### config.mk
export PLATFORM = ihp-sg13g2
export DESIGN_NAME = serial_rx
export DESIGN_NICKNAME = d
export VERILOG_FILES = /design/src/rtl/serial_pkg.sv /design/src/rtl/serial_rx_sync2.sv /design/src/rtl/serial_rx.sv
export SDC_FILE = /design/constraint.sdc
export NUM_CORES = 1
export LEC_CHECK = 0
export CORE_ASPECT_RATIO = 1.4
export CORE_UTILIZATION = 25
export CTS_CLUSTER_SIZE = 7
export DETAILED_ROUTE_END_ITERATION = 10
export DONT_BUFFER_PORTS = 1
export PLACE_DENSITY = 0.43
export SLEW_MARGIN = 10
export SYNTH_ARGS = -nofsm -noshare
export SYNTH_HDL_FRONTEND = slang
export SYNTH_HIERARCHICAL = 1
export SYNTH_SLANG_ARGS = --single-unit
### constraint.sdc
create_clock -name clk -period 2 [get_ports clk]
set_clock_uncertainty 0.2 [all_clocks]
set_input_delay 0.4 -clock clk [delete_from_list [all_inputs] [get_ports clk]]
set_output_delay 0.4 -clock clk [all_outputs]
set_load 0.02 [all_outputs]
### src/rtl/serial_pkg.sv
// Shared definitions for the serial I/O blocks: state encoding and bit-timing helpers.
package serial_pkg;

   typedef enum logic [2:0] {
      IDLE  = 3'd0,
      START = 3'd1,
      DATA  = 3'd2,
      STOP  = 3'd3,
      WAIT  = 3'd4
   } rx_state_t;

   // Full bit period in clocks for a given timer width.
   function automatic int bit_period(input int tw);
      return 1 << tw;
   endfunction

   // Half bit period: offset from the start edge to the bit centre.
   function automatic int half_period(input int tw);
      return 1 << (tw - 1);
   endfunction

   // Bits needed to hold values 0..n-1.
   function automatic int clog2(input int n);
      int r;
      r = 0;
      while ((1 << r) < n) r++;
      return r;
   endfunction

endpackage

### src/rtl/serial_rx_sync2.sv
// Two-flop synchroniser for asynchronous inputs; resets to RstVal.
module sync2 #(
   parameter logic RstVal = 1'b1
) (
   input  logic clk,
   input  logic rst,
   input  logic d,
   output logic q
);

   logic meta;

   // Two stages so a metastable first flop settles before anyone uses q.
   always_ff @(posedge clk or negedge rst) begin
      if (!rst) begin
         meta <= RstVal;
         q    <= RstVal;
      end else begin
         meta <= d;
         q    <= meta;
      end
   end

endmodule

### src/rtl/serial_rx.sv
// Asynchronous serial receiver: centre-samples an idle-high line, checks start/stop,
// deserialises Width bits LSB first and hands words out through valid/ack.
module serial_rx
   import serial_pkg::*;
#(
   parameter int Width      = 8,
   parameter int TimerWidth = 8
) (
   input  logic             clk,
   input  logic             rst,
   input  logic             rx,
   input  logic             ack,
   output logic [Width-1:0] D,
   output logic             valid,
   output logic             ferr,
   output logic             overrun
);

   localparam int CW = clog2(Width + 1);
   localparam logic [TimerWidth-1:0] TLAST = TimerWidth'(bit_period(TimerWidth) - 1);
   localparam logic [TimerWidth-1:0] HLAST = TimerWidth'(half_period(TimerWidth) - 1);
   localparam logic [CW-1:0]         BLAST = CW'(Width - 1);

   rx_state_t              state, nstate;
   logic                   rxs;
   logic [TimerWidth-1:0]  timer;
   logic [CW-1:0]          bitcnt;
   logic [Width-1:0]       sr;
   logic                   tmr_clr, cnt_clr, shift, load, ferr_set;

   sync2 #(.RstVal(1'b1)) u_sync (
      .clk (clk),
      .rst (rst),
      .d   (rx),
      .q   (rxs)
   );

   // State register.
   always_ff @(posedge clk or negedge rst) begin
      if (!rst) state <= IDLE;
      else      state <= nstate;
   end

   // Next state and datapath strobes; all sampling happens when the timer reaches a bit centre.
   always_comb begin
      nstate   = state;
      tmr_clr  = 1'b0;
      cnt_clr  = 1'b0;
      shift    = 1'b0;
      load     = 1'b0;
      ferr_set = 1'b0;
      case (state)
         IDLE: begin
            if (!rxs) begin
               nstate  = START;
               tmr_clr = 1'b1;
            end
         end
         START: begin
            if (timer == HLAST) begin
               if (!rxs) begin
                  nstate  = DATA;
                  tmr_clr = 1'b1;
                  cnt_clr = 1'b1;
               end else begin
                  nstate = IDLE;   // start bit did not survive to its centre: glitch
               end
            end
         end
         DATA: begin
            if (timer == TLAST) begin
               shift = 1'b1;
               if (bitcnt == BLAST) nstate = STOP;
            end
         end
         STOP: begin
            if (timer == TLAST) begin
               if (rxs) begin
                  load   = 1'b1;
                  nstate = IDLE;
               end else begin
                  ferr_set = 1'b1;
                  nstate   = WAIT;
               end
            end
         end
         WAIT: begin
            if (rxs) nstate = IDLE;   // hold off until the break ends
         end
         default: nstate = IDLE;
      endcase
   end

   // Bit timer wraps naturally at T, so DATA/STOP need no explicit reload.
   always_ff @(posedge clk or negedge rst) begin
      if (!rst)         timer <= '0;
      else if (tmr_clr) timer <= '0;
      else              timer <= timer + TimerWidth'(1);
   end

   // Data bit counter and LSB-first shift register.
   always_ff @(posedge clk or negedge rst) begin
      if (!rst) begin
         bitcnt <= '0;
         sr     <= '0;
      end else begin
         if (cnt_clr)    bitcnt <= '0;
         else if (shift) bitcnt <= bitcnt + CW'(1);
         if (shift)      sr <= {rxs, sr[Width-1:1]};
      end
   end

   // Output word, handshake and error flags; a load in the same cycle as ack wins.
   always_ff @(posedge clk or negedge rst) begin
      if (!rst) begin
         D       <= '0;
         valid   <= 1'b0;
         ferr    <= 1'b0;
         overrun <= 1'b0;
      end else begin
         ferr <= ferr_set;
         if (load) begin
            D     <= sr;
            valid <= 1'b1;
            if (valid && ack)  overrun <= 1'b0;
            else if (valid)    overrun <= 1'b1;
         end else if (valid && ack) begin
            valid   <= 1'b0;
            overrun <= 1'b0;
         end
      end
   end

endmodule

==> results.cfg, run 1 <==
[routing]
drtIter0Drc = 41
ant_nets = 0
wl_mm = 4.09
drtPass1Iterations = 4
drc = 0
vias_per_cell = 6.43
dr_total_vias = 945
detail_route.wl_per_cell_um = 27.8

[grt]
grt_use_total = 0.0317
grtUsagemetal2 = 0.0857
use_metal4 = 0
grt-busiest-layer = Metal2
use_metal3 = 0.0461
grt_pass1_vias = 997
grt_max_degree = 37
antenna_found_initial = 0
gr-total-overflow = 0
grt_pass1_wl_mm = 6.64

[finish]
final_common_cell = dfrbpq_1
antennaDiodeCount = 0
nets = 149
fillers = 726
layout_common_cells = 36 x dfrbpq_1, 17 x nor2_1, 16 x mux2_1, 9 x inv_1, 9 x buf_4
drive_gt1_frac = 0.0884
syn_to_final_growth_pct = 6.31

[sta]
finalSetupTns_ns = 0
rsz0062_at_grt = no
finalSetupViolations = 0
drv_fanout = 0
fin_crit_sh = 0.812
timing.hold.ws_ns = 0.0468
drv_slew = 0
worst_pin_slew_ns = 0.328
fin_crit_ns = 1.62
finalHoldViolations = 0
fmax_mhz = 616
relSlewSlack = 0.869

[placement]
gp_congestion = 0.447
io_buffers = 0
place_hpwl_mm = 2.84

[setup_path]
cpPeakStageDelay_ns = 0.33
path_class = register to register
required_ns = 1.91
crit_slowest_cell = nand4_1
path_cells = nand4_1, nor3_2, nand3_1, buf_1, mux2_1
end_kind = register
arrival_ns = 1.53
cp_top_family = simple AND/OR/NAND/NOR gates
path_buf_inv = 1
critPathLaunchType = register
critical_path.max_fanout = 8

[synth]
avgSynthCellArea_um2 = 21.3
synth-seq-cells = 36
synth_top_area_frac = 0.626
yosys.cell_types.count = 27
synth.area.top_cells = dfrbpq_1 63%, mux2_1 10%, nor2_1 4.4%, xnor2_1 3.1%, o21ai_1 1.9%
syn_area_um2 = 2820
ys_warn_count = 4
syn_nets = 136
ys.flop_type = dfrbpq_1
ys_seq_area_frac = 0.626
yosysTopAreaCell = dfrbpq_1
postSynthCellCount = 132

[clock_tree]
worstSkewPairLatency_ns = 0.23
htreeDepth = 3
cts_tree = built
cts_buffers = 9
cts_resized = 0
cts_sinks = 36
path_clk_slew_ns = 0.04
cts_buffer_depth = 2
post-cts-setup-buffer-count = 0
cts-root-buf = buf_4

[die]
placementRows = 32
taps = 0
start_util = 0.261
core_area_um2 = 10800
ioPinCount = 15
die_h_um = 161
die_area_um2 = 20000
die_w_um = 125

[worst_hold_path]
hold_class = primary input to register

[power]
internal_power_mw = 1.26
power_density_nw_per_um2 = 501
power_frac_comb = 0.051
seq_power_share = 0.727
swShare = 0.157
p_sw_uw = 236
total_leakage_power_nw = 498
clkPwrFrac = 0.222
peakVddDrop_v = 0.00573

[flow_run]
cap_violations = 0

[outcome]
status = finished, final reports clean
[logic make-up after synthesis]
kind of cell	count (synthesis)	share of synthesized area
compound gates	13	0.0444
xor+xnor	8	0.0412
buf+inv	10	0.0258
flops	36	0.626
mux	16	0.103
simple gates	49	0.160
[state kept, by name, summed over array words and instances, names as in the netlist]
| name | flops |
|---|---|
| D | 8 |
| bitcnt | 4 |
| ferr | 1 |
| valid | 1 |
| u_sync/q | 1 |
| state | 3 |
| overrun | 1 |
| sr | 8 |
| timer | 8 |
| u_sync/meta | 1 |
[worst paths after layout]
kind	from	endpoint	cells after the start	slack [ns]
worst min register to register	timer[6]	timer[6]	2	0.11
worst max register to register	timer[0]	D[0]	5	0.38
worst min-delay path	ack	valid	1	0.05
min in group asynchronous	rst	sr[2]	0	0.08
max in group asynchronous	rst	sr[7]	0	1.49
worst max-delay path	timer[0]	D[0]	5	0.38
[cell type report]
cell class,count,area (um2),share of cell area
clock inverters,4,21.8,0.00727
multi-input cells,86,982,0.328
repair buffers,5,56.2,0.0188
clock buffers,9,131,0.0436
inverters,7,41.7,0.0139
flip-flops and latches,36,1760,0.589
[metal layers]
| layer | wire length, um | up-vias |
|---|---|---|
| Metal1 | - | 512 |
| Metal2 | 2320 | 429 |
| Metal3 | 1760 | 4 |
| Metal4 | 7 | 0 |
| Metal5 | 0 | - |
[repair_timing]
item                                   in CTS  in global routing
setup endpoints to repair                   0                  0
endpoints found under the hold margin       1                  1
hold buffers                                1                  1
[Yosys cell counts, types with 3 or more instances]
| master | count |
|---|---|
| o21ai_1 | 6 |
| a21oi_1 | 5 |
| nand3b_1 | 4 |
| xnor2_1 | 6 |
| mux2_1 | 16 |
| nand2_1 | 5 |
| nor3_1 | 3 |
| nor2_1 | 17 |
| dfrbpq_1 | 36 |
| nand2b_1 | 3 |
| nand3_1 | 4 |
| nor4_1 | 4 |
| inv_1 | 5 |
[stage by stage]
step	util	setup WS (ns)	cell area (um2)	total power [mW]	cells
final	0.277	0.376	3000	1.50	147
after global routing	0.277	0.221	3000	1.56	147
after CTS	0.276	0.363	2980	1.51	146
after detailed placement	0.260	0.378	2810	1.18	132
after global placement	0.260	0.416	2810	1.17	132
after floorplan	-	0.677	2820	1.16	132
[power by group through the flow]
| stage | logic (mW) | registers (mW) | clock network (mW) |
|---|---|---|---|
| after global placement | 0.0721 | 1.10 | 0 |
| after detailed placement | 0.0751 | 1.10 | 0 |
| after floorplan | 0.0636 | 1.09 | 0 |
| after global routing | 0.0893 | 1.10 | 0.379 |
| after CTS | 0.0770 | 1.09 | 0.346 |
| final | 0.0767 | 1.09 | 0.333 |
Power figures use the tool's default switching activity.
==> run 2: changes to the inputs <==
--- a/config.mk
+++ b/config.mk
@@ -5,6 +5,7 @@
 export SDC_FILE = /design/constraint.sdc
 export NUM_CORES = 1
 export LEC_CHECK = 0
+export ABC_AREA = 1
 export CORE_ASPECT_RATIO = 1.4
 export CORE_UTILIZATION = 25
 export CTS_CLUSTER_SIZE = 7
==> constraint.sdc (replaced) <==
create_clock -name clk -period 1.52 [get_ports clk]
set_clock_uncertainty 0.2 [all_clocks]
set_input_delay 0.304 -clock clk [delete_from_list [all_inputs] [get_ports clk]]
set_output_delay 0.304 -clock clk [all_outputs]
set_load 0.02 [all_outputs]
==> results.cfg, run 2 <==
[outcome]
status = finished with violations
violations = max-fanout violations

[sta]
fmax_mhz = 717
fin_crit_ns = 1.39
drv_fanout = 1
worst_pin_slew_ns = 0.289
relSlewSlack = 0.885
fin_crit_sh = 0.917
drv_slew = 0
rsz0062_at_grt = yes
finalHoldViolations = 0
finalSetupViolations = 0

[setup_path]
critPathLaunchType = register
critPathMostFrequentCell = buf_2
end_kind = register
path_buf_inv = 3
path_class = register to register
path_cells = nand3_1, nor3_2, nand4_1, buf_2, nor2_2, buf_2, buf_1, nand2_1, o21ai_1
critical_path.max_fanout = 7
arrival_ns = 1.30
crit_slowest_cell = dfrbpq_1
required_ns = 1.42
cp_top_family = simple AND/OR/NAND/NOR gates
cpPeakStageDelay_ns = 0.21

[routing]
wl_mm = 4.27
vias_per_cell = 5.76
drtPass1Iterations = 4
detail_route.wl_per_cell_um = 21.3
drc = 0
ant_nets = 0
drtIter0Drc = 58
dr_total_vias = 1151

[clock_tree]
cts_buffer_depth = 2
cts-root-buf = buf_4
cts_sinks = 36
worstSkewPairLatency_ns = 0.23
cts_buffers = 9
htreeDepth = 3
cts_tree = built
path_clk_slew_ns = 0.04

[power]
clkPwrFrac = 0.202
swShare = 0.211
power_density_nw_per_um2 = 712
total_leakage_power_nw = 513
seq_power_share = 0.666
power_frac_comb = 0.132
p_sw_uw = 474
peakVddDrop_v = 0.00543
internal_power_mw = 1.78

[placement]
place_hpwl_mm = 3.04
io_buffers = 0
placed_cells = 181
gp_congestion = 0.443

[synth]
syn_area_um2 = 2870
synth-simple-area-share = 0.226
synthMuxAreaShare = 0
syn_nets = 180
synth-compound-area-share = 0.0860
yosys.cell_types.count = 21
synth_most_common_cell = nand2_1
synth-seq-cells = 36
yosysTopAreaCell = dfrbpq_1
ys_seq_area_frac = 0.614
ys.flop_type = dfrbpq_1
postSynthCellCount = 176
synth.area.top_cells = dfrbpq_1 61%, nand2_1 9.6%, o21ai_1 7.0%, inv_1 5.1%, nor2_1 3.5%
synth_xor_area_frac = 0
synth_comb_area_leader = simple AND/OR/NAND/NOR gates
synthTopCellsByCount = 38 x nand2_1, 36 x dfrbpq_1, 27 x inv_1
avgSynthCellArea_um2 = 16.3
ys_warn_count = 4
synth_top_area_frac = 0.614

[die]
core_area_um2 = 11300
die_h_um = 162
die_w_um = 126
start_util = 0.255
taps = 0
ioPinCount = 15
placementRows = 33
die_area_um2 = 20300

[grt]
grt_max_degree = 37
grt_use_total = 0.0325
antenna_found_initial = 0
grt_pass1_wl_mm = 6.99
grt_pass1_vias = 1142
gr-total-overflow = 0

[finish]
final_common_cell = nand2_1
largestRegisters = D: 8 flops, sr: 8 flops, timer: 8 flops
utilization = 0.281
nets = 202
fillers = 777
drive_gt1_frac = 0.105
layout_common_cells = 37 x nand2_1, 36 x dfrbpq_1, 31 x inv_1, 22 x o21ai_1, 14 x nor2_1
instances_no_fill = 200
antennaDiodeCount = 0
syn_to_final_growth_pct = 10.1

[worst_hold_path]
hold_class = primary input to asynchronous set/reset pin

[flow_run]
cap_violations = 0
==> run 2: power by group through the flow <==
stage	clock network, mW	logic, mW	registers (mW)
2_1_floorplan	0	0.218	1.50
3_3_place_gp	0	0.278	1.52
3_5_place_dp	0	0.274	1.52
4_1_cts	0.473	0.282	1.50
5_1_grt	0.516	0.347	1.51
6_report	0.455	0.296	1.50
==> run 2: area by class of cell <==
class                   instances  area (um2)  share of cell area
multi-input cells             107         902               0.285
flip-flops and latches         36        1760               0.558
clock buffers                   9         131              0.0413
inverters                      29         161              0.0511
repair buffers                 15         181              0.0574
clock inverters                 4        21.8             0.00689
==> run 2: kinds of logic (layout without fill, tap and decap cells) <==
kind of cell	Yosys count	in the layout
simple gates	80	80
flops	36	36
compound gates	27	27
buf+inv	33	57
==> run 2: timing repair <==
action                     in CTS  in global routing
hold buffers                    3                  1
setup buffers                   0                  2
setup endpoints to repair       0                 21
resized for setup               0                  2
hold endpoints to repair       40                 36
==> run 2: stage by stage <==
| step | hold WS [ns] | setup TNS (ns) | worst slack, ns | power, mW | instance area, um2 |
|---|---|---|---|---|---|
| global placement | -0.0124 | 0 | 0.0508 | 1.79 | 2890 |
| detailed placement | -0.0158 | 0 | 0.0415 | 1.79 | 2890 |
| finish | 0.0818 | 0 | 0.126 | 2.25 | 3160 |
| global route | 0.0557 | -0.0932 | -0.0397 | 2.37 | 3160 |
| floorplan | -0.0164 | 0 | 0.0861 | 1.72 | 2870 |
| CTS | -0.0228 | 0 | 0.0301 | 2.26 | 3090 |
==> run 2: routing by layer <==
layer,wire [um],part of all wire,GRT usage
Metal5,0,0,0
Metal4,74,0.017,0.00163
Metal3,1840,0.43,0.0497
Metal2,2350,0.55,0.0828
==> run 2: path summary, 6_finish.rpt <==
kind,from,end,slack [ns],depth (start not counted)
setup / recovery,timer[0],sr[6],0.13,9
hold / removal,rst,D[4],0.08,1
setup reg to reg,timer[0],sr[6],0.13,9
hold reg to reg,bitcnt[1],bitcnt[1],0.09,2
max in group asynchronous,rst,state[2],1.01,1
min in group clk,bitcnt[1],bitcnt[1],0.09,2
